<file path="src/rtl/tile_cmd_issuer.sv">
// tile_cmd_issuer
//
// Host-side command issuer for a compute tile. Host command descriptors are
// queued in a DEPTH-entry FIFO and serialized as 64-bit control flits onto the
// tile's NoC control channel (valid/ready). Memory-read commands (opcode 0x11)
// wait for the tile's response flit, which is captured into rsp_data with a
// one-cycle rsp_valid pulse. If no response arrives within TIMEOUT cycles,
// the sticky timeout_err flag is raised. At most one read is outstanding.
//
// Ports
//   clk, rst_n        clock (rising edge), async active-low reset
//   cmd_*             host command push interface (cmd_ready = FIFO not full)
//   ctrl_flit_out/ctrl_valid_out/ctrl_ready_in   flit channel to the tile
//   ctrl_flit_in/ctrl_valid_in/ctrl_ready_out    response channel (always sunk)
//   rsp_valid, rsp_data   captured read response
//   timeout_err, err_clear  sticky read-timeout flag and its clear
//   fifo_count, sent_count, busy   status
//
// DEPTH must be a power of two and at least 2; TIMEOUT must be 1..65535.

module tile_cmd_issuer #(
    parameter int DEPTH      = 8,
    parameter int TIMEOUT    = 256,
    parameter int NOC_FLIT_W = 64
) (
    input  logic                      clk,
    input  logic                      rst_n,
    // host command interface
    input  logic                      cmd_valid,
    output logic                      cmd_ready,
    input  logic [7:0]                cmd_opcode,
    input  logic [7:0]                cmd_row_sel,
    input  logic [15:0]               cmd_data,
    input  logic [31:0]               cmd_payload,
    // flit channel to the tile
    output logic [NOC_FLIT_W-1:0]     ctrl_flit_out,
    output logic                      ctrl_valid_out,
    input  logic                      ctrl_ready_in,
    // response channel from the tile
    input  logic [NOC_FLIT_W-1:0]     ctrl_flit_in,
    input  logic                      ctrl_valid_in,
    output logic                      ctrl_ready_out,
    // read response / error
    output logic                      rsp_valid,
    output logic [NOC_FLIT_W-1:0]     rsp_data,
    output logic                      timeout_err,
    input  logic                      err_clear,
    // status
    output logic [$clog2(DEPTH):0]    fifo_count,
    output logic [15:0]               sent_count,
    output logic                      busy
);

    localparam int PW = $clog2(DEPTH);
    localparam int CW = PW + 1;
    localparam logic [CW-1:0] FULL_CNT  = CW'(DEPTH);
    localparam logic [15:0]   TMO_LAST  = 16'(TIMEOUT - 1);
    localparam logic [7:0]    OP_MEMRD  = 8'h11;

    typedef struct packed {
        logic [7:0]  opcode;
        logic [7:0]  row_sel;
        logic [15:0] data;
        logic [31:0] payload;
    } flit_t;

    typedef enum logic [1:0] {
        IDLE,
        SEND,
        WAIT_RSP
    } state_t;

    // ------------------------------------------------------------------
    // Command FIFO
    // ------------------------------------------------------------------
    flit_t           mem [DEPTH];
    logic [PW-1:0]   wr_ptr, rd_ptr;
    logic [CW-1:0]   count;
    logic            full, empty;
    logic            push, pop;

    assign full  = (count == FULL_CNT);
    assign empty = (count == '0);
    assign push  = cmd_valid && !full;

    // ------------------------------------------------------------------
    // Issue FSM signals
    // ------------------------------------------------------------------
    state_t          state;
    flit_t           flit_q;
    logic [15:0]     timer;
    logic            is_read;
    logic            accept;
    logic            chain;

    assign is_read = (flit_q.opcode == OP_MEMRD);
    assign accept  = ctrl_valid_out && ctrl_ready_in;
    // A read answered in its own acceptance cycle behaves like a write:
    // the next flit may follow back-to-back.
    assign chain   = accept && (!is_read || ctrl_valid_in);

    // The FSM takes the head either to start a burst from IDLE or to
    // replace the flit just accepted in SEND.
    assign pop = !empty && ((state == IDLE) || ((state == SEND) && chain));

    // Storage has no reset; contents are simply lost on reset since the
    // pointers and count return to zero.
    always_ff @(posedge clk) begin
        if (push) begin
            mem[wr_ptr] <= '{opcode:  cmd_opcode,
                             row_sel: cmd_row_sel,
                             data:    cmd_data,
                             payload: cmd_payload};
        end
    end

    // Pointers wrap naturally because DEPTH is a power of two.
    always_ff @(posedge clk or negedge rst_n) begin
        if (!rst_n) begin
            wr_ptr <= '0;
            rd_ptr <= '0;
            count  <= '0;
        end else begin
            if (push) wr_ptr <= wr_ptr + PW'(1);
            if (pop)  rd_ptr <= rd_ptr + PW'(1);
            case ({push, pop})
                2'b10:   count <= count + CW'(1);
                2'b01:   count <= count - CW'(1);
                default: count <= count;
            endcase
        end
    end

    // ------------------------------------------------------------------
    // Issue FSM with registered outputs
    // ------------------------------------------------------------------
    always_ff @(posedge clk or negedge rst_n) begin
        if (!rst_n) begin
            state          <= IDLE;
            flit_q         <= '0;
            ctrl_valid_out <= 1'b0;
            rsp_valid      <= 1'b0;
            rsp_data       <= '0;
            timeout_err    <= 1'b0;
            sent_count     <= '0;
            timer          <= '0;
        end else begin
            rsp_valid <= 1'b0;
            // A timeout set below overrides this clear in the same cycle.
            if (err_clear) timeout_err <= 1'b0;

            case (state)
                IDLE: begin
                    if (!empty) begin
                        flit_q         <= mem[rd_ptr];
                        ctrl_valid_out <= 1'b1;
                        state          <= SEND;
                    end
                end

                SEND: begin
                    // ctrl_valid_out is always high here; flit_q holds
                    // until the tile accepts.
                    if (accept) begin
                        sent_count <= sent_count + 16'd1;
                        if (is_read && !ctrl_valid_in) begin
                            ctrl_valid_out <= 1'b0;
                            timer          <= '0;
                            state          <= WAIT_RSP;
                        end else begin
                            if (is_read) begin
                                rsp_data  <= ctrl_flit_in;
                                rsp_valid <= 1'b1;
                            end
                            if (!empty) begin
                                flit_q <= mem[rd_ptr];
                            end else begin
                                ctrl_valid_out <= 1'b0;
                                state          <= IDLE;
                            end
                        end
                    end
                end

                WAIT_RSP: begin
                    if (ctrl_valid_in) begin
                        rsp_data  <= ctrl_flit_in;
                        rsp_valid <= 1'b1;
                        state     <= IDLE;
                    end else if (timer == TMO_LAST) begin
                        timeout_err <= 1'b1;
                        state       <= IDLE;
                    end else begin
                        timer <= timer + 16'd1;
                    end
                end

                default: begin
                    ctrl_valid_out <= 1'b0;
                    state          <= IDLE;
                end
            endcase
        end
    end

    // ------------------------------------------------------------------
    // Outputs
    // ------------------------------------------------------------------
    assign ctrl_flit_out  = flit_q;
    assign cmd_ready      = !full;
    assign ctrl_ready_out = 1'b1;
    assign fifo_count     = count;
    assign busy           = (state != IDLE) || !empty;

endmodule
</file>
<file path="config.mk">
export PLATFORM = asap7
export DESIGN_NAME = tile_cmd_issuer
export DESIGN_NICKNAME = d
export VERILOG_FILES = /design/src/rtl/tile_cmd_issuer.sv
export SDC_FILE = /design/constraint.sdc
export NUM_CORES = 1
export LEC_CHECK = 0
export BUFFER_PORTS_ARGS = -buffer_cell BUFx4_ASAP7_75t_R
export CAP_MARGIN = 0
export CORE_AREA = 2.5 2.5 35.4 48.6
export CORNER = TC
export DETAILED_ROUTE_END_ITERATION = 10
export DIE_AREA = 0 0 37.9 51.1
export HOLD_SLACK_MARGIN = 15.0
export SETUP_SLACK_MARGIN = 2.0
export SLEW_MARGIN = 20
export SYNTH_ARGS = -nofsm -noshare
export SYNTH_HDL_FRONTEND = slang
export SYNTH_SLANG_ARGS = --single-unit
</file>
<file path="constraint.sdc">
# times in ps, capacitances in fF
create_clock -name clk -period 290 [get_ports clk]
set_input_delay 58 -clock clk [delete_from_list [all_inputs] [get_ports clk]]
set_output_delay 58 -clock clk [all_outputs]
set_load 0.5 [all_outputs]
</file>
==> results of run 1 <==
[cells by family after synthesis]
group	count (synthesis)	synth area share [%]
and+or+nand+nor	1116	21.9
adders and majority gates	1	0.0454
DFF	687	48.0
buffers and inverters	670	8.75
AOI/OAI and AO/OA	934	20.3
other	1	0.00974
xor gates and xnor gates	29	1.04
[routing by layer]
| metal | up-vias | global-route usage (%) | share of wire (%) |
|---|---|---|---|
| M7 | - | 0 | 0 |
| M6 | 0 | 0 | 0 |
| M2 | 18800 | 16.7 | 38 |
| M1 | 12800 | - | - |
| M3 | 1540 | 15.4 | 50 |
| M4 | 152 | 2.33 | 10 |
| M5 | 0 | 1.21 | 2.1 |
[worst max path at each step]
stage,from,end,slack [ps],cells after the start
floorplan,state[1]$_DFFE_PN0P_,sent_count[15]$_DFFE_PN0P_,-34,7
global placement,ctrl_ready_in,sent_count[15]$_DFFE_PN0P_,-38,7
detailed placement,ctrl_ready_in,sent_count[15]$_DFFE_PN0P_,-37,7
CTS,fifo_count[2]$_DFFE_PN0P_,busy,-69,7
global route,fifo_count[2]$_DFFE_PN0P_,busy,-74,7
finish,fifo_count[2]$_DFFE_PN0P_,mem[3][52]$_DFFE_PP_,-57,10
[stage by stage]
step                      cell area, um2  utilization, %  setup TNS [ps]  total power [mW]
final                                621            41.2          -18252              17.6
after floorplan                      463               -           -1008              11.9
after CTS                            604            40.1          -23023              17.2
after global placement               510            33.9           -3675              13.4
after detailed placement             510            33.9           -3899              13.4
after global routing                 621            41.2          -23665              18.2
[critical path: stages, from the launching register on]
cell and delay (ps):
DFFASRHQNx1 65, AND3x4 37, BUFx6f 18, AO21x2 27, OR3x1 37, BUFx3 25, NOR2x2 27, BUFx12f 29
BUFx12f 25, NOR2x2 11, AO21x1 23
[report_power, final]
| part | total, mW | internal (mW) | switching, mW |
|---|---|---|---|
| Sequential | 6.61 | 5.26 | 1.35 |
| Clock | 2.54 | 1.49 | 1.05 |
| Combinational | 8.43 | 4.98 | 3.45 |
| Total | 17.6 | 11.7 | 5.85 |
[cells in the mapped netlist (12+ instances only)]
| library cell | instances | area, um2 |
|---|---|---|
| OR3x1 | 142 | 12.4 |
| BUFx3 | 44 | 3.85 |
| NAND2x1 | 325 | 28.4 |
| DFFHQNx1 | 512 | 149 |
| OA21x2 | 69 | 7.04 |
| XNOR2x2 | 25 | 4.01 |
| DFFASRHQNx1 | 175 | 66.3 |
| AND3x1 | 79 | 6.91 |
| AND4x1 | 12 | 1.22 |
| INVx1 | 421 | 18.4 |
| BUFx2 | 170 | 12.4 |
| NOR2x1 | 522 | 45.7 |
| BUFx6f | 24 | 3.50 |
| OA211x2 | 258 | 30.1 |
| AND2x2 | 14 | 1.22 |
| AO21x1 | 587 | 51.4 |
[area by class of cell]
cell class | count | area (um2)
Fill cell | 6756 | 886
Multi-Input combinational cell | 2080 | 225
Sequential cell | 687 | 216
Timing Repair Buffer | 966 | 120
Clock buffer | 54 | 19.0
Inverter | 423 | 18.7
Tap cell | 426 | 12.4
Tie cell | 176 | 7.70
Clock inverter | 14 | 2.36
[timing repair]
item                                   in CTS  in global routing
hold buffers                              276                  0
gates resized for setup                   656                282
pin swaps                                  43                 24
setup buffers                              47                 15
setup endpoints to repair                 650                686
endpoints found under the hold margin     602                  0
gates cloned                               93                 17
[flip-flops by register name (all words and copies together) (netlist names)]
| signal | cells |
|---|---|
| mem | 512 |
| ctrl_flit_out | 64 |
| rsp_data | 64 |
| sent_count | 16 |
| timer | 16 |
| fifo_count | 4 |
| rd_ptr | 3 |
| wr_ptr | 3 |
| state | 2 |
| ctrl_valid_out | 1 |
| rsp_valid | 1 |
| timeout_err | 1 |
==> impl_summary.log, run 1 <==
[metrics] area delta synth->final: 38.3%
[metrics] category of the worst setup path capture point: flip-flop
[metrics] Die Y-Extent: 51.1 um
[metrics] sinks on the clock net: 687
[metrics] WL final: 12.4 mm
[metrics] DRC violation count after routing: 0
[metrics] maximum number of buffers from clock root to sink: 3
[metrics] Setup Slack @ Placement: -37.1 ps
[metrics] Worst Clk Skew: 10.2 ps
[metrics] global-route wire length before repair: 18.0 mm
[metrics] most frequent standard cell in the layout excluding fill and tap cells: AO21x1
[metrics] GR Util All Layers: 7.38%
[metrics] Post-Syn Instances: 3438
[metrics] pin count of the biggest net entering global routing: 65
[metrics] RSZ-0062 raised after global routing: yes
[metrics] clock transition at the register clock pins on the worst setup and hold paths after CTS: 17 ps
[metrics] CP startpoint kind: flip-flop
[metrics] FF-to-FF path depth: 10
[metrics] warning count from the yosys run: 1
[metrics] total I/O pin count: 288
[metrics] total count of max-transition violations in the final report: 0
[metrics] Num CTS Buffers: 38
[metrics] number of hold violations in the final report: 0
[metrics] most used cells in the layout excluding fill and tap cells: 583 x AO21x1, 512 x DFFHQNx1, 450 x NOR2x2, 417 x INVx1, 290 x BUFx4
[metrics] via count of the first global-routing pass: 30000
[metrics] Reg-to-Reg End: mem[3][52]$_DFFE_PP_
[metrics] Vias/cell: 6.90
[metrics] total gr overflow: 0
[metrics] layout net count: 4507
[metrics] count of TritonRoute iterations in the first routing pass: 4
[metrics] number of buffers added on ports: 286
[metrics] WP data arrival: 427 ps
[metrics] detailed-routed wire length on M3: 6.19 mm
[metrics] maximum frequency from static timing analysis: 2880 MHz
[metrics] peak supply drop: 12.7 mV
[metrics] result of the run: finished, violations left
[metrics] flop and latch count out of synthesis: 687
[metrics] M4 wire length: 1.30 mm
[metrics] Leak: 585 nW
[metrics] H-tree levels: 2
[metrics] startpoint-to-endpoint class of the critical path: flip-flop to flip-flop
[metrics] post-placement cell count: 4322
[metrics] async set-reset flop share out of synthesis: 25.5%
[metrics] weighted congestion at the end of routability-driven global placement: 0.541
[metrics] CP max FO: 7
[metrics] library cell used as clock root buffer: BUFx16f
[metrics] Initial Utilization: 29.8%
[metrics] worst reg2reg startpoint: fifo_count[2]$_DFFE_PN0P_
[metrics] Main synth FF type: DFFHQNx1
[metrics] distinct cell type count of the synthesized netlist: 34
[metrics] final period demand of the worst path: 347 ps
[metrics] fraction of the yosys area taken by sequential cells: 48.0%
[metrics] CP Data Required Time: 370 ps
[metrics] area of the core: 0.00151 mm2
[metrics] Skew-Pair Late Insertion Delay: 89 ps
[metrics] number of cell rows: 170
[metrics] average wire length per cell after detail routing: 2.57 um
[metrics] total standard cell area after synthesis: 449 um2
[metrics] clock tree from TritonCTS: built
[metrics] detailed placement HPWL: 7.45 mm
[metrics] floorplan die area: 0.00194 mm2
[metrics] failing checks: setup timing
[metrics] worst slew slack as a fraction of its limit: 56.2%
[metrics] DIE WIDTH: 37.9 um
[metrics] count of max-cap constraint violations: 0
[metrics] reg-to-reg slack, setup: -57 ps
[metrics] PD cells: 28300 mW/mm2
[metrics] WL M2: 4.65 mm
[metrics] share of final-layout standard cells stronger than drive strength 1: 44.3%
[metrics] Hold Crit Class: input port to asynchronous set/reset pin
[metrics] post-synthesis average cell area: 0.131 um2
[metrics] number of antenna cells inserted: 0
[metrics] final-report setup violation count: 662
[metrics] post-route worst hold slack: 23.9 ps
[metrics] via count: 33300
[metrics] post-route fraction of the period consumed by the critical path: 120%
[metrics] worst slew pin tran: 140 ps
[metrics] DRT iter0 DRCs: 743
[metrics] final worst-path setup slack: -56.9 ps
[metrics] Final Non-Filler Cells: 4826
[metrics] ANT nets after route: 0
Note: power is estimated with default switching activity, not from simulation.
==> inputs of run 2 (changes only) <==
--- a/config.mk
+++ b/config.mk
@@ -7,11 +7,12 @@
 export LEC_CHECK = 0
 export BUFFER_PORTS_ARGS = -buffer_cell BUFx4_ASAP7_75t_R
 export CAP_MARGIN = 0
-export CORE_AREA = 2.5 2.5 35.4 48.6
+export CORE_AREA = 2.5 2.5 29.4 40.2
 export CORNER = TC
 export DETAILED_ROUTE_END_ITERATION = 10
-export DIE_AREA = 0 0 37.9 51.1
+export DIE_AREA = 0 0 31.9 42.7
 export HOLD_SLACK_MARGIN = 15.0
+export PLACE_DENSITY = 0.67
 export SETUP_SLACK_MARGIN = 2.0
 export SLEW_MARGIN = 20
 export SYNTH_ARGS = -nofsm -noshare
==> run 2 against run 1 <==
  * The flow still finishes with violations (setup timing)
  * Critical path depth is the same
  * Total power is 9.5% lower
  * Register-to-register slack lost 9.8 ps
  * First-iteration DRC count grew 6.2%
  * Sequential share of layout area grew 3.0 points
  * Die area fell by 30%
==> impl_summary.log, run 2 (same netlist as run 1, synthesis figures left out) <==
[metrics] post-route fraction of the period consumed by the critical path: 123% (+3.4 points)
[metrics] sinks on the clock net: 687 (unchanged)
[metrics] post-route worst hold slack: 25.1 ps (+1.16 ps)
[metrics] PD cells: 27800 mW/mm2 (-1.6%)
[metrics] share of final-layout standard cells stronger than drive strength 1: 33.2% (-11 points)
[metrics] Setup Slack @ Placement: -25.0 ps (+12.1 ps)
[metrics] library cell used as clock root buffer: BUFx8
[metrics] total gr overflow: 0 (unchanged)
[metrics] share of the core filled with cells: 57.2% (+16 points)
[metrics] CP max FO: 8 (+1)
[metrics] share of total power consumed by net switching: 32.7% (-0.52 points)
[metrics] clock tree from TritonCTS: built
[metrics] maximum frequency from static timing analysis: 2800 MHz (-2.7%)
[metrics] crit-path max cell delay: 65 ps (about the same)
[metrics] timing startpoint of the critical path: fifo_count[1]$_DFFE_PN0P_
[metrics] peak supply drop: 11.0 mV (-14%)
[metrics] Initial Utilization: 44.9% (+15 points)
[metrics] WP data arrival: 442 ps (+16 ps)
[metrics] CP Data Required Time: 376 ps (+6 ps)
[metrics] category of the worst setup path capture point: flip-flop
[metrics] layout net count: 4440 (-1.5%)
[metrics] clock transition at the register clock pins on the worst setup and hold paths after CTS: 19 ps (+2 ps)
[metrics] RSZ-0062 raised after global routing: yes
[metrics] average wire length per cell after detail routing: 2.44 um (-5.1%)
[metrics] final-report setup violation count: 659 (-0.45%)
[metrics] result of the run: finished, violations left
[metrics] weighted congestion at the end of routability-driven global placement: 0.547 (+1.1%)
[metrics] total count of max-transition violations in the final report: 0 (unchanged)
[metrics] number of hold violations in the final report: 0 (unchanged)
[metrics] number of antenna cells inserted: 0 (unchanged)
[metrics] floorplan die area: 0.00136 mm2 (-30%)
[metrics] most frequent standard cell in the layout excluding fill and tap cells: AO21x1
[metrics] largest register by flop count: mem
[metrics] GR Util All Layers: 9.37% (+2.0 points)
[metrics] WL final: 11.4 mm (-8.1%)
[metrics] number of flip-flops in the largest register: 512 (unchanged)
[metrics] final worst-path setup slack: -66.7 ps (-9.79 ps)
[metrics] total I/O pin count: 288 (unchanged)
[metrics] via count of the first global-routing pass: 28500 (-5.1%)
[metrics] DIE WIDTH: 31.9 um (-16%)
[metrics] Worst Clk Skew: 10.6 ps (+0.382 ps)
[metrics] DRC violation count after routing: 0 (unchanged)
[metrics] ANT nets after route: 0 (unchanged)
[metrics] number of cell rows: 138 (-19%)
[metrics] area of the core: 1000 um2 (-34%)
[metrics] global-route wire length before repair: 16.3 mm (-9.1%)
[metrics] switching pwr: 5.21 mW (-11%)
[metrics] count of TritonRoute iterations in the first routing pass: 4 (unchanged)
[metrics] count of max-cap constraint violations: 0 (unchanged)
[metrics] share of total power in sequential cells: 39.6% (+2.0 points)
[metrics] DRT iter0 DRCs: 789 (+6.2%)
[metrics] Num CTS Buffers: 36 (-5.3%)
[metrics] Clock power frac: 12.5% (-1.9 points)
[metrics] Die Y-Extent: 42.7 um (-16%)
[metrics] Skew-Pair Late Insertion Delay: 96 ps (+7 ps)
[metrics] area delta synth->final: 27.3%
[metrics] via count: 32700 (-1.7%)
[metrics] maximum number of buffers from clock root to sink: 3 (unchanged)
[metrics] failing checks: setup timing
[metrics] most used cells in the layout excluding fill and tap cells: 583 x AO21x1, 512 x DFFHQNx1, 503 x NOR2x1, 418 x INVx1, 297 x BUFx4
[metrics] number of buffers added on ports: 286 (unchanged)
[metrics] H-tree levels: 2 (unchanged)
[metrics] detailed placement HPWL: 7.02 mm (-5.8%)
[metrics] Vias/cell: 7.00 (+1.5%)
[metrics] Pwr Total: 15.9 mW (-9.5%)
[metrics] worst slew pin tran: 122 ps (-17.8 ps)
[metrics] startpoint-to-endpoint class of the critical path: flip-flop to flip-flop
[metrics] final period demand of the worst path: 357 ps (+9.79 ps)
[metrics] Hold Crit Class: input port to flip-flop
[metrics] Logic pwr share: 47.9% (about the same)
[metrics] pin count of the biggest net entering global routing: 71 (+9.2%)
[metrics] CP max-delay cell: DFFASRHQNx1
[metrics] Leak: 515 nW (-12%)
[metrics] worst slew slack as a fraction of its limit: 61.8% (+5.6 points)
[metrics] CP startpoint kind: flip-flop
[metrics] worst reg2reg startpoint: fifo_count[1]$_DFFE_PN0P_
[metrics] cell-internal power: 10.7 mW (-8.8%)
[metrics] cell-by-cell listing of the critical path: AND3x4 -> BUFx3 -> AO21x2 -> OR3x1 -> BUFx3 -> NOR2x2 -> BUFx12f -> BUFx12f -> NOR2x1 -> AO21x1
[metrics] min-delay src: ctrl_flit_in[58]
[metrics] total negative setup slack: -21365 ps (-3114 ps)
==> run 2: cell types whose count changed in the layout (fill, tap and decap cells not counted), sizes merged <==
cell     delta
BUF        -57
CKINVDC     -4
INV         -8
==> run 2: metrics by stage <==
stage,cell area (um2),cells
3_5_place_dp,508,4231
2_1_floorplan,463,3613
4_1_cts,560,4632
5_1_grt,572,4677
3_3_place_gp,508,4231
6_report,572,4677
==> run 2: worst max-delay path, delay by kind of cell (launching register included) <==
family / cells / cell delay, ps
AOI/OAI and AO/OA: 2 / 56
and+or+nand+nor: 4 / 104
buffers and inverters: 4 / 100
DFF: 1 / 65
==> run 2: worst paths after layout <==
kind                                                      end  slack (ps)  cells past startpoint
worst min register to register     sent_count[15]$_DFFE_PN0P_          58                      1
worst max register to register           mem[3][35]$_DFFE_PP_         -67                     10
max in group asynchronous               wr_ptr[2]$_DFFE_PN0P_         173                      5
min in group asynchronous       ctrl_flit_out[38]$_DFFE_PN0P_          28                      4
worst max-delay path                     mem[3][35]$_DFFE_PP_         -67                     10
worst min-delay path                 rsp_data[58]$_DFFE_PN0P_          25                      4
==> run 2: routing by layer <==
metal  global-route usage [%]  vias to the layer above  wire [um]
M4                       2.59                      134       1260
M5                       1.29                        0        198
M6                          0                        0          0
M7                          0                        -          0
M3                       19.4                     1725       5610
M2                       22.2                    18200       4320
M1                          -                    12700          -
==> run 2: what timing repair did <==
item	4_1_cts	5_1_grt
gates cloned	45	29
setup endpoints to repair	656	687
setup buffers	22	13
hold endpoints to repair	629	2
hold buffers	270	2
gates resized for setup	191	117
pin swaps	20	5
==> run 2: final cells by class <==
type	count	area, um2
tie	176	7.70
inverter	423	18.6
multi-input combinational	2080	200
clock inverter	2	0.146
timing repair buffer	901	105
clock buffer	62	14.6
tap	346	10.1
sequential	687	216
fill	4994	428
==> run 2: power by group through the flow <==
stage	Sequential (mW)	Clock, mW	Combinational [mW]
after floorplan	6.31	0	5.59
after global placement	6.37	0	6.94
after detailed placement	6.38	0	6.98
after CTS	6.29	2.01	7.41
after global routing	6.37	2.08	7.99
final	6.30	1.99	7.63
==> inputs of run 3 (changes only) <==
--- a/config.mk
+++ b/config.mk
@@ -7,12 +7,14 @@
 export LEC_CHECK = 0
 export BUFFER_PORTS_ARGS = -buffer_cell BUFx4_ASAP7_75t_R
 export CAP_MARGIN = 0
-export CORE_AREA = 2.5 2.5 29.4 40.2
+export CELL_PAD_IN_SITES_DETAIL_PLACEMENT = 0
+export CELL_PAD_IN_SITES_GLOBAL_PLACEMENT = 2
+export CORE_AREA = 2.5 2.5 32.5 44.6
 export CORNER = TC
 export DETAILED_ROUTE_END_ITERATION = 10
-export DIE_AREA = 0 0 31.9 42.7
+export DIE_AREA = 0 0 35 47.1
 export HOLD_SLACK_MARGIN = 15.0
-export PLACE_DENSITY = 0.67
+export PLACE_DENSITY_LB_ADDON = 0.1
 export SETUP_SLACK_MARGIN = 2.0
 export SLEW_MARGIN = 20
 export SYNTH_ARGS = -nofsm -noshare
==> run 3 against run 2 <==
  * The flow still finishes with violations (setup timing)
  * Combinational power increased by 4.3%
  * Global-route usage decreased by 0.57 points
  * Setup slack improved by 8.1 ps
  * Critical endpoint is now busy
  * Largest power group unchanged
==> impl_summary.log, run 3 (same netlist as run 1, synthesis figures left out) <==
[metrics] result of the run: finished, violations left
[metrics] failing checks: setup timing
[metrics] final-report setup violation count: 664 (+0.76%)
[metrics] critical path's most frequent cell: BUFx6f
[metrics] most used cells in the layout excluding fill and tap cells: 586 x AO21x1, 512 x DFFHQNx1, 442 x NOR2x1, 419 x INVx1, 329 x BUFx2
[metrics] most frequent standard cell in the layout excluding fill and tap cells: AO21x1
[metrics] Hold Crit Class: input port to asynchronous set/reset pin
[metrics] share of final-layout standard cells stronger than drive strength 1: 36.0% (+2.7 points)
[metrics] Vias/cell: 7.00 (about the same)
[metrics] Initial Utilization: 35.9% (-9.0 points)
[metrics] WL final: 12.8 mm (+12%)
[metrics] floorplan die area: 0.00165 mm2 (+21%)
[metrics] switching pwr: 5.46 mW (+4.7%)
[metrics] detailed placement HPWL: 7.63 mm (+8.8%)
[metrics] Reg-to-Reg End: mem[0][12]$_DFFE_PP_
[metrics] share of the core filled with cells: 46.9% (-10 points)
[metrics] count of TritonRoute iterations in the first routing pass: 4 (unchanged)
[metrics] number of cell rows: 155 (+12%)
[metrics] RSZ-0062 raised after global routing: yes
[metrics] category of the worst setup path capture point: output port
[metrics] cell-by-cell listing of the critical path: AND3x4 -> BUFx6f -> AND2x4 -> BUFx6f -> AND3x1 -> INVx1 -> BUFx4f
[metrics] M4 wire length: 981 um (-22%)
[metrics] worst slew slack as a fraction of its limit: 61.5% (-0.27 points)
[metrics] total I/O pin count: 288 (unchanged)
[metrics] share of total power in sequential cells: 38.5% (-1.1 points)
[metrics] number of hold violations in the final report: 0 (unchanged)
[metrics] CP Data Required Time: 232 ps (-144 ps)
[metrics] clock transition at the register clock pins on the worst setup and hold paths after CTS: 17 ps (-2 ps)
[metrics] ANT nets after route: 0 (unchanged)
[metrics] Skew-Pair Late Insertion Delay: 98 ps (+3 ps)
[metrics] CP max-delay cell: DFFASRHQNx1
[metrics] number of antenna cells inserted: 0 (unchanged)
[metrics] share of total power consumed by net switching: 33.1% (+0.37 points)
[metrics] Pwr Total: 16.5 mW (+3.5%)
[metrics] Die Y-Extent: 47.1 um (+10%)
[metrics] global-route wire length before repair: 18.3 mm (+12%)
[metrics] GR Util All Layers: 8.79% (-0.57 points)
[metrics] number of flip-flops in the largest register: 512 (unchanged)
[metrics] library cell used as clock root buffer: BUFx8
[metrics] maximum number of buffers from clock root to sink: 3 (unchanged)
[metrics] cell-internal power: 11.0 mW (+3.0%)
[metrics] startpoint-to-endpoint class of the critical path: flip-flop to output port
[metrics] weighted congestion at the end of routability-driven global placement: 0.551 (+0.82%)
[metrics] average wire length per cell after detail routing: 2.66 um (+9.2%)
[metrics] WP data arrival: 291 ps (-152 ps)
[metrics] Leak: 533 nW (+3.5%)
[metrics] final period demand of the worst path: 349 ps (-8.08 ps)
[metrics] final worst-path setup slack: -58.6 ps (+8.08 ps)
[metrics] area of the core: 0.00125 mm2 (+25%)
[metrics] area delta synth->final: 30.6%
[metrics] sinks on the clock net: 687 (unchanged)
[metrics] maximum frequency from static timing analysis: 2870 MHz (+2.3%)
[metrics] worst slew pin tran: 123 ps (+0.870 ps)
[metrics] FF-to-FF path depth: 10 (unchanged)
[metrics] largest register by flop count: mem
[metrics] CP max FO: 2 (-6)
[metrics] total gr overflow: 0 (unchanged)
[metrics] number of buffers added on ports: 286 (unchanged)
[metrics] crit-path max cell delay: 63 ps (-2 ps)
[metrics] PD cells: 28100 mW/mm2 (+0.86%)
[metrics] DRC violation count after routing: 0 (unchanged)
[metrics] total count of max-transition violations in the final report: 0 (unchanged)
[metrics] layout net count: 4518 (+1.8%)
[metrics] peak supply drop: 8.35 mV (-24%)
[metrics] via count: 33600 (+2.6%)
[metrics] CP startpoint kind: flip-flop
[metrics] worst reg2reg startpoint: fifo_count[1]$_DFFE_PN0P_
[metrics] post-route fraction of the period consumed by the critical path: 120% (-2.8 points)
[metrics] via count of the first global-routing pass: 30300 (+6.5%)
[metrics] detailed-routed wire length on M3: 6.09 mm (+8.6%)
[metrics] DRT iter0 DRCs: 679 (-14%)
[metrics] Worst Clk Skew: 10.9 ps (+0.273 ps)
[metrics] pin count of the biggest net entering global routing: 65 (-8.5%)
[metrics] Logic pwr share: 48.3% (+0.4 points)
[metrics] clock tree from TritonCTS: built
[metrics] H-tree levels: 2 (unchanged)
[metrics] reg-to-reg slack, setup: -57 ps (+10 ps)
[metrics] DIE WIDTH: 35 um (+9.7%)
[metrics] Num CTS Buffers: 39 (+8.3%)
[metrics] WL M2: 5.45 mm (+26%)
[metrics] count of max-cap constraint violations: 0 (unchanged)
[metrics] Clock power frac: 13.2% (+0.7 points)
run 3: changes by cell type in the layout (fill, tap and decap cells not counted), sizes merged:
cell	previous run	this run
BUF	963	1035
CKINVDC	0	1
INV	425	434
run 3: final cells by class:
| type | count | area [um2] |
|---|---|---|
| clock buffers | 59 | 15.5 |
| clock inverters | 12 | 1.30 |
| fillers | 6292 | 665 |
| inverters | 423 | 18.6 |
| multi-input cells | 2080 | 204 |
| flip-flops and latches | 687 | 216 |
| well taps | 388 | 11.3 |
| tie cells | 176 | 7.70 |
| repair buffers | 976 | 113 |
run 3: worst max-delay path by stage:
stage / startpoint / to / slack [ps]
floorplan: state[1]$_DFFE_PN0P_ / sent_count[15]$_DFFE_PN0P_ / -34
global placement: ctrl_ready_in / sent_count[15]$_DFFE_PN0P_ / -27
detailed placement: ctrl_ready_in / sent_count[15]$_DFFE_PN0P_ / -29
CTS: fifo_count[2]$_DFFE_PN0P_ / busy / -70
global route: fifo_count[0]$_DFFE_PN0P_ / busy / -76
finish: fifo_count[0]$_DFFE_PN0P_ / busy / -59
run 3: metal layers:
layer  track usage (%)  share of wire (%)
M7                   0                  0
M6                   0                  0
M5                1.28                1.9
M4                2.05                7.7
M3                17.8                 48
M2                21.5                 43
run 3: critical path, delay by kind of cell, from the launching register on:
| family | cells | cell delay (ps) |
|---|---|---|
| and+or+nand+nor | 3 | 73 |
| DFF | 1 | 63 |
| buffers and inverters | 4 | 59 |
run 3: power by group through the flow:
stage / clock (mW) / combinational, mW / sequential (mW)
floorplan: 0 / 5.59 / 6.31
global placement: 0 / 7.06 / 6.37
detailed placement: 0 / 7.10 / 6.38
CTS: 2.21 / 7.78 / 6.35
global route: 2.29 / 8.38 / 6.42
finish: 2.18 / 7.96 / 6.34
run 3: what timing repair did:
item | CTS | global route
setup buffers | 17 | 28
pin swaps | 15 | 8
gates resized for setup | 321 | 67
gates cloned | 67 | 12
hold endpoints to repair | 632 | 0
hold buffers | 321 | 0
endpoints found under the setup margin | 670 | 690
run 3: metrics by stage:
step	std cells	TNS (ps)	setup WS, ps	hold slack [ps]	cell area, um2
2_1_floorplan	3613	-1008	-34.3	36.8	463
4_1_cts	4764	-16021	-70.4	15.0	579
5_1_grt	4801	-24310	-75.9	15.4	587
6_report	4801	-18346	-58.6	24.4	587
3_3_place_gp	4288	-6706	-27.3	60.6	511
3_5_place_dp	4288	-8255	-28.9	59.6	511
